`src/rtl/clock_pkg.sv`:
```
// rtl/clock_pkg.sv - shared seconds-of-day constants and width helper for the clock and output formatter
package clock_pkg;

    localparam int DAY_SECONDS     = 86400;
    localparam int SEC_PER_MIN     = 60;
    localparam int SEC_PER_HOUR    = 3600;
    localparam int SEC_PER_HALFDAY = 43200;

    // Bits needed to index 0..n-1; never narrower than one bit.
    function automatic int cw_of(input int n);
        return (n <= 1) ? 1 : $clog2(n);
    endfunction

endpackage

```
`src/rtl/alarm_channel.sv`:
```
// rtl/alarm_channel.sv - one alarm channel: setpoint, match, ringing flag, snooze counter under ALARM_SNOOZE_EN
module alarm_channel
    import clock_pkg::*;
#(
    parameter int CW             = 17,
    parameter int SNOOZE_SECONDS = 300
) (
    input  logic          clock,
    input  logic          reset_n,
    input  logic          wr,
    input  logic [CW-1:0] wr_time,
    input  logic          en,
    input  logic          advance,
    input  logic [CW-1:0] next_time,
    input  logic          snooze,
    output logic          ringing
);

    logic [CW-1:0] setpoint_q;
    logic [CW-1:0] setpoint_d;
    logic          ring_q;
    logic          ring_d;
    logic          match;

    // Setpoint only changes on a write; the old value is still used for this edge's match.
    always_comb begin
        setpoint_d = setpoint_q;
        if (wr) begin
            setpoint_d = wr_time;
        end
    end

    // Only an advancing timestamp can match; loaded times never ring.
    assign match = en && advance && (next_time == setpoint_q);

`ifdef ALARM_SNOOZE_EN
    localparam int SW = cw_of(SNOOZE_SECONDS + 1);

    logic [SW-1:0] snz_cnt_q;
    logic [SW-1:0] snz_cnt_d;
    logic          snz_act_q;
    logic          snz_act_d;

    // Priority: disable clears everything, a fresh match beats snooze, then snooze countdown.
    always_comb begin
        ring_d    = ring_q;
        snz_cnt_d = snz_cnt_q;
        snz_act_d = snz_act_q;
        if (!en) begin
            ring_d    = 1'b0;
            snz_act_d = 1'b0;
            snz_cnt_d = '0;
        end else if (match) begin
            ring_d    = 1'b1;
            snz_act_d = 1'b0;
            snz_cnt_d = '0;
        end else if (snooze && ring_q) begin
            ring_d    = 1'b0;
            snz_act_d = 1'b1;
            snz_cnt_d = SW'(SNOOZE_SECONDS);
        end else if (snz_act_q && advance) begin
            // advance is already low while set_flag is high, which freezes the countdown.
            if (snz_cnt_q <= SW'(1)) begin
                ring_d    = 1'b1;
                snz_act_d = 1'b0;
                snz_cnt_d = '0;
            end else begin
                snz_cnt_d = snz_cnt_q - SW'(1);
            end
        end
    end

    // Snooze counter state; idle after reset.
    always_ff @(posedge clock or negedge reset_n) begin
        if (!reset_n) begin
            snz_cnt_q <= '0;
            snz_act_q <= 1'b0;
        end else begin
            snz_cnt_q <= snz_cnt_d;
            snz_act_q <= snz_act_d;
        end
    end
`else
    logic unused_snooze;

    // Without snooze the flag is simply set by a match and cleared by disable.
    always_comb begin
        ring_d = ring_q;
        if (!en) begin
            ring_d = 1'b0;
        end else if (match) begin
            ring_d = 1'b1;
        end
    end

    assign unused_snooze = snooze ^ (SNOOZE_SECONDS > 0);
`endif

    // Setpoint and ringing flag registers.
    always_ff @(posedge clock or negedge reset_n) begin
        if (!reset_n) begin
            setpoint_q <= '0;
            ring_q     <= 1'b0;
        end else begin
            setpoint_q <= setpoint_d;
            ring_q     <= ring_d;
        end
    end

    assign ringing = ring_q;

endmodule

```
`src/rtl/alarm_clock_core.sv`:
```
// rtl/alarm_clock_core.sv - seconds-of-day clock with NUM_ALARMS channels; snooze under ALARM_SNOOZE_EN
module alarm_clock_core #(
    parameter int  TICKS_PER_SEC  = 2,
    parameter int  DAY_SECONDS    = clock_pkg::DAY_SECONDS,
    parameter int  NUM_ALARMS     = 4,
    parameter int  SNOOZE_SECONDS = 300,
    localparam int CW             = clock_pkg::cw_of(DAY_SECONDS),
    localparam int AW             = clock_pkg::cw_of(NUM_ALARMS)
) (
    input  logic                  clock,
    input  logic                  reset_n,
    input  logic                  set_flag,
    input  logic [CW-1:0]         set_time,
    input  logic                  alarm_wr,
    input  logic [AW-1:0]         alarm_sel,
    input  logic [CW-1:0]         alarm_wr_time,
    input  logic [NUM_ALARMS-1:0] alarm_en,
    input  logic [NUM_ALARMS-1:0] snooze,
    output logic [CW-1:0]         counter_state,
    output logic                  sec_tick,
    output logic [NUM_ALARMS-1:0] alarm_state,
    output logic                  alarm_any
);

    localparam int            PW         = clock_pkg::cw_of(TICKS_PER_SEC);
    localparam logic [PW-1:0] PRESC_LAST = PW'(TICKS_PER_SEC - 1);
    localparam logic [CW-1:0] TIME_LAST  = CW'(DAY_SECONDS - 1);
    localparam logic [CW:0]   DAY_LIM    = (CW + 1)'(DAY_SECONDS);

    logic [PW-1:0]         presc_q;
    logic [PW-1:0]         presc_d;
    logic [CW-1:0]         count_q;
    logic [CW-1:0]         count_d;
    logic                  tick_q;
    logic                  tick_d;
    logic                  alarm_any_q;
    logic                  alarm_any_d;
    logic                  advance;
    logic [CW-1:0]         next_time;
    logic [CW-1:0]         load_time;
    logic [NUM_ALARMS-1:0] ring;

    assign advance   = !set_flag && (presc_q == PRESC_LAST);
    assign next_time = (count_q == TIME_LAST) ? '0 : count_q + CW'(1);
    assign load_time = ({1'b0, set_time} >= DAY_LIM) ? '0 : set_time;

    // Prescaler wraps at terminal count and is held at zero while setting.
    always_comb begin
        presc_d = presc_q + PW'(1);
        if (set_flag || (presc_q == PRESC_LAST)) begin
            presc_d = '0;
        end
    end

    // Timestamp: load while setting, otherwise advance once per prescaler wrap.
    always_comb begin
        count_d = count_q;
        tick_d  = 1'b0;
        if (set_flag) begin
            count_d = load_time;
        end else if (advance) begin
            count_d = next_time;
            tick_d  = 1'b1;
        end
    end

    // Summary flag follows the channel flags one edge later.
    always_comb begin
        alarm_any_d = |ring;
    end

    // Prescaler, timestamp and output registers.
    always_ff @(posedge clock or negedge reset_n) begin
        if (!reset_n) begin
            presc_q     <= '0;
            count_q     <= '0;
            tick_q      <= 1'b0;
            alarm_any_q <= 1'b0;
        end else begin
            presc_q     <= presc_d;
            count_q     <= count_d;
            tick_q      <= tick_d;
            alarm_any_q <= alarm_any_d;
        end
    end

    // One channel per alarm; a select beyond NUM_ALARMS-1 matches no channel.
    for (genvar gi = 0; gi < NUM_ALARMS; gi++) begin : g_ch
        logic wr_hit;
        assign wr_hit = alarm_wr && (alarm_sel == AW'(gi));

        alarm_channel #(
            .CW             (CW),
            .SNOOZE_SECONDS (SNOOZE_SECONDS)
        ) u_ch (
            .clock     (clock),
            .reset_n   (reset_n),
            .wr        (wr_hit),
            .wr_time   (alarm_wr_time),
            .en        (alarm_en[gi]),
            .advance   (advance),
            .next_time (next_time),
            .snooze    (snooze[gi]),
            .ringing   (ring[gi])
        );
    end

    assign counter_state = count_q;
    assign sec_tick      = tick_q;
    assign alarm_state   = ring;
    assign alarm_any     = alarm_any_q;

endmodule

```
`config.mk`:
```
export PLATFORM = asap7
export DESIGN_NAME = alarm_clock_core
export DESIGN_NICKNAME = d
export VERILOG_FILES = /design/src/rtl/clock_pkg.sv /design/src/rtl/alarm_channel.sv /design/src/rtl/alarm_clock_core.sv
export SDC_FILE = /design/constraint.sdc
export NUM_CORES = 1
export LEC_CHECK = 0
export BUFFER_PORTS_ARGS = -buffer_cell BUFx3_ASAP7_75t_R
export CAP_MARGIN = 20
export CORE_MARGIN = 1
export CORE_UTILIZATION = 60
export CORNER = BC
export DETAILED_ROUTE_END_ITERATION = 7
export MAX_ROUTING_LAYER = M5
export PLACE_DENSITY_LB_ADDON = 0.08
export SLEW_MARGIN = 20
export SYNTH_ARGS = -nofsm -noshare
export SYNTH_HDL_FRONTEND = slang
export SYNTH_SLANG_ARGS = --single-unit
```
`constraint.sdc`:
```
# times in ps, capacitances in fF
create_clock -name clock -period 485 [get_ports clock]
set_clock_uncertainty 20 [all_clocks]
set_input_delay 0 -clock clock [delete_from_list [all_inputs] [get_ports clock]]
set_output_delay 0 -clock clock [all_outputs]
set_load 1 [all_outputs]
```
==> flow_metrics.env <==
export IMPL_status="completed"
export IMPL_rows=42
export IMPL_drv_slew=0
export IMPL_cts_hold_buf=159
export IMPL_grtUsageTotal_pct=16.7
export IMPL_clk_latency_ps=50
export IMPL_clk_path_buf_depth=2
export IMPL_io_buffers=66
export IMPL_timing_fmax_mhz=2510
export IMPL_antenna_left=0
export IMPL_ctsResizeCount=0
export IMPL_finalHoldViolations=0
export IMPL_cts_setup_buffers=0
export IMPL_antenna_cells=0
export IMPL_multi_input_area_um2=41.8
export IMPL_ios=71
export IMPL_hold_start="alarm_en[0]"
export IMPL_drt_pass1_iterations=4
export IMPL_final_net_count=988
export IMPL_cts_tree="done"
export IMPL_total_leakage_power_nw=58.8
export IMPL_die_area_um2=187
export IMPL_crit_fanout=19
export IMPL_synth_top_cell_area_share_pct=42.7
export IMPL_cp_end_kind="flip-flop"
export IMPL_synth_area_per_cell_um2=0.144
export IMPL_vias=7089
export IMPL_tns_ps=0
export IMPL_cts_root_buf="BUFx4"
export IMPL_synth_cells=566
export IMPL_grt_pass1_wl_um=2990
export IMPL_drc=0
export IMPL_grt_pass1_vias=6055
export IMPL_ir_worst_vdd_v=0.00315
export IMPL_cts_max_level=3
export IMPL_netlist_top_cells_area="DFFASRHQNx1 43%, AO21x1 9.6%, NOR2x1 8.6%, XNOR2x2 7.5%, XOR2x2 3.5%"
export IMPL_wirelength_um=2110
export IMPL_grt_overflow_total=0
export IMPL_slew_headroom_pct=59.4
export IMPL_yosysSeqAreaShare_pct=42.7
export IMPL_crit_arrival_ps=415
export IMPL_timing_rr_start="counter_state[0]"
export IMPL_cts_reportedPaths_clkPinSlew_ps=22
export IMPL_syn_to_final_growth_pct=36.4
export IMPL_nFillCells=559
export IMPL_drtIter0Drc=186
export IMPL_start_util_pct=62.1
export IMPL_power_density_nw_per_um2=7510
export IMPL_final_setup_viol_count=0
export IMPL_fin_crit_sh_pct=82.2
export IMPL_regArea_um2=34.9
export IMPL_period_minus_slack_ps=399
export IMPL_worst_setup_path_start_kind="flip-flop"
export IMPL_core_um2=132
export IMPL_post_drt_wl_per_cell_um=2.05
export IMPL_clock_sinks=92
export IMPL_ys_ff_latch=92
export IMPL_drive_gt1_share_pct=44.0
export IMPL_dp_hpwl_um=1280
export IMPL_die_x_um=13.7
export IMPL_cp_startpoint="counter_state[0]"
export IMPL_synth_area_um2=81.8
export IMPL_yosysUniqueCellTypes=36
export IMPL_drv_cap=0
export IMPL_cts_buffers=9
export IMPL_tightest_slew_ps=130
export IMPL_grt_max_degree=40
export IMPL_rsz0062_at_grt="false"
export IMPL_die_y_um=13.7
export IMPL_viasPerCell=6.89
export IMPL_yosysWarningCount=1
export IMPL_place_gp_congestion=0.619
export IMPL_hp_class="in -> reg"
export IMPL_p_total_uw=837
export IMPL_critPathKind="reg -> reg"
export IMPL_cp_data_required_time_ps=502
export IMPL_yosys_area_top_type="DFFASRHQNx1"
[where the power goes]
group          internal [mW]  switching [mW]
sequential             0.279          0.0567
clock                 0.0628           0.103
combinational          0.204           0.132
[area by class of cell]
cell class | instances | area share [%]
Tie cell | 92 | 3.61
Inverter | 48 | 1.88
Tap cell | 84 | 2.20
Multi-Input combinational cell | 391 | 37.5
Clock buffer | 11 | 1.05
Sequential cell | 92 | 31.3
Timing Repair Buffer | 306 | 22.2
Clock inverter | 5 | 0.379
[critical path: stages, from the launching register on]
cell and delay, ps:
DFFASRHQNx1 82, OR5x1 48, OR2x4 28, OR3x1 65
NAND3x1 47, XNOR2x2 29, AND5x1 29, AO32x1 18
BUFx2 13
[cells in the final DEF (no fill, tap or decap), types with 8 or more instances in the layout]
cell	Yosys	layout
OR3x1	16	16
OA21x2	10	10
OR5x1	10	10
XNOR2x2	38	38
TIEHIx1	1	92
NOR2x1	80	80
INVx1	48	48
DFFASRHQNx1	92	92
OR4x1	10	10
BUFx4	0	9
AOI21x1	10	10
BUFx2	25	230
AO21x1	90	90
AND4x1	8	8
BUFx3	3	67
AND3x1	24	24
NAND2x1	16	16
XOR2x2	18	18
[routing by layer]
metal / routed length [µm] / track usage [%]
M2: 695 / 30.3
M3: 1110 / 26.5
M4: 252 / 2.55
M5: 53 / 3.48
M6: 0 / -
M7: 0 / -
[path summary, 6_finish.rpt]
check | endpoint | cells past startpoint | slack, ps
setup / recovery | g_ch[2].u_ch.ringing | 8 | 86
hold / removal | g_ch[0].u_ch.ringing | 8 | 0.7
setup reg to reg | g_ch[2].u_ch.ringing | 8 | 86
hold reg to reg | g_ch[0].u_ch.setpoint_q[6] | 2 | 33
max in group asynchronous | counter_state[10] | 9 | 380
min in group asynchronous | g_ch[0].u_ch.setpoint_q[1] | 8 | 6
[cells in the mapped netlist]
master / number
DFFASRHQNx1: 92
AO21x1: 90
NOR2x1: 80
INVx1: 48
XNOR2x2: 38
BUFx2: 25
AND3x1: 24
XOR2x2: 18
NAND2x1: 16
OR3x1: 16
AOI21x1: 10
OA21x2: 10
OR4x1: 10
OR5x1: 10
AND4x1: 8
AO222x2: 6
AO22x1: 6
OR2x2: 6
AND2x2: 5
BUFx6f: 5
OAI21x1: 5
AND5x1: 4
AO32x1: 4
NOR3x1: 4
OA211x2: 4
AO221x1: 3
BUFx3: 3
NAND3x1: 3
OAI22x1: 3
OR3x2: 3
OR3x4: 2
AO31x2: 1
BUFx4f: 1
OR2x4: 1
TIEHIx1: 1
XNOR2x1: 1
[state kept, by name (all words and copies together) (netlist names)]
signal,flops
counter_state,17
g_ch.u_ch.ringing,4
g_ch.u_ch.setpoint_q,68
sec_tick,1
presc_q,1
alarm_any,1
[cell families after synthesis]
logic type	count (synthesis)	share of synthesized area, %
and+or+nand+nor	192	22.2
other	1	0.0535
AOI/OAI and AO/OA	142	17.8
xor gates and xnor gates	57	11.2
buffers and inverters	82	6.15
DFF	92	42.7
[metrics by stage]
stage,instances,util [%],area (µm²),worst slack (ps),hold slack (ps)
detailed placement,776,69.7,91.8,111,-15.7
CTS,951,79.7,105,94.7,-54.9
finish,1029,84.7,112,86.4,0.663
floorplan,657,-,85.7,188,-36.9
global placement,774,69.2,91.1,114,-7.01
global route,1029,84.7,112,81.8,-0.0885
Power figures use the tool's default switching activity.
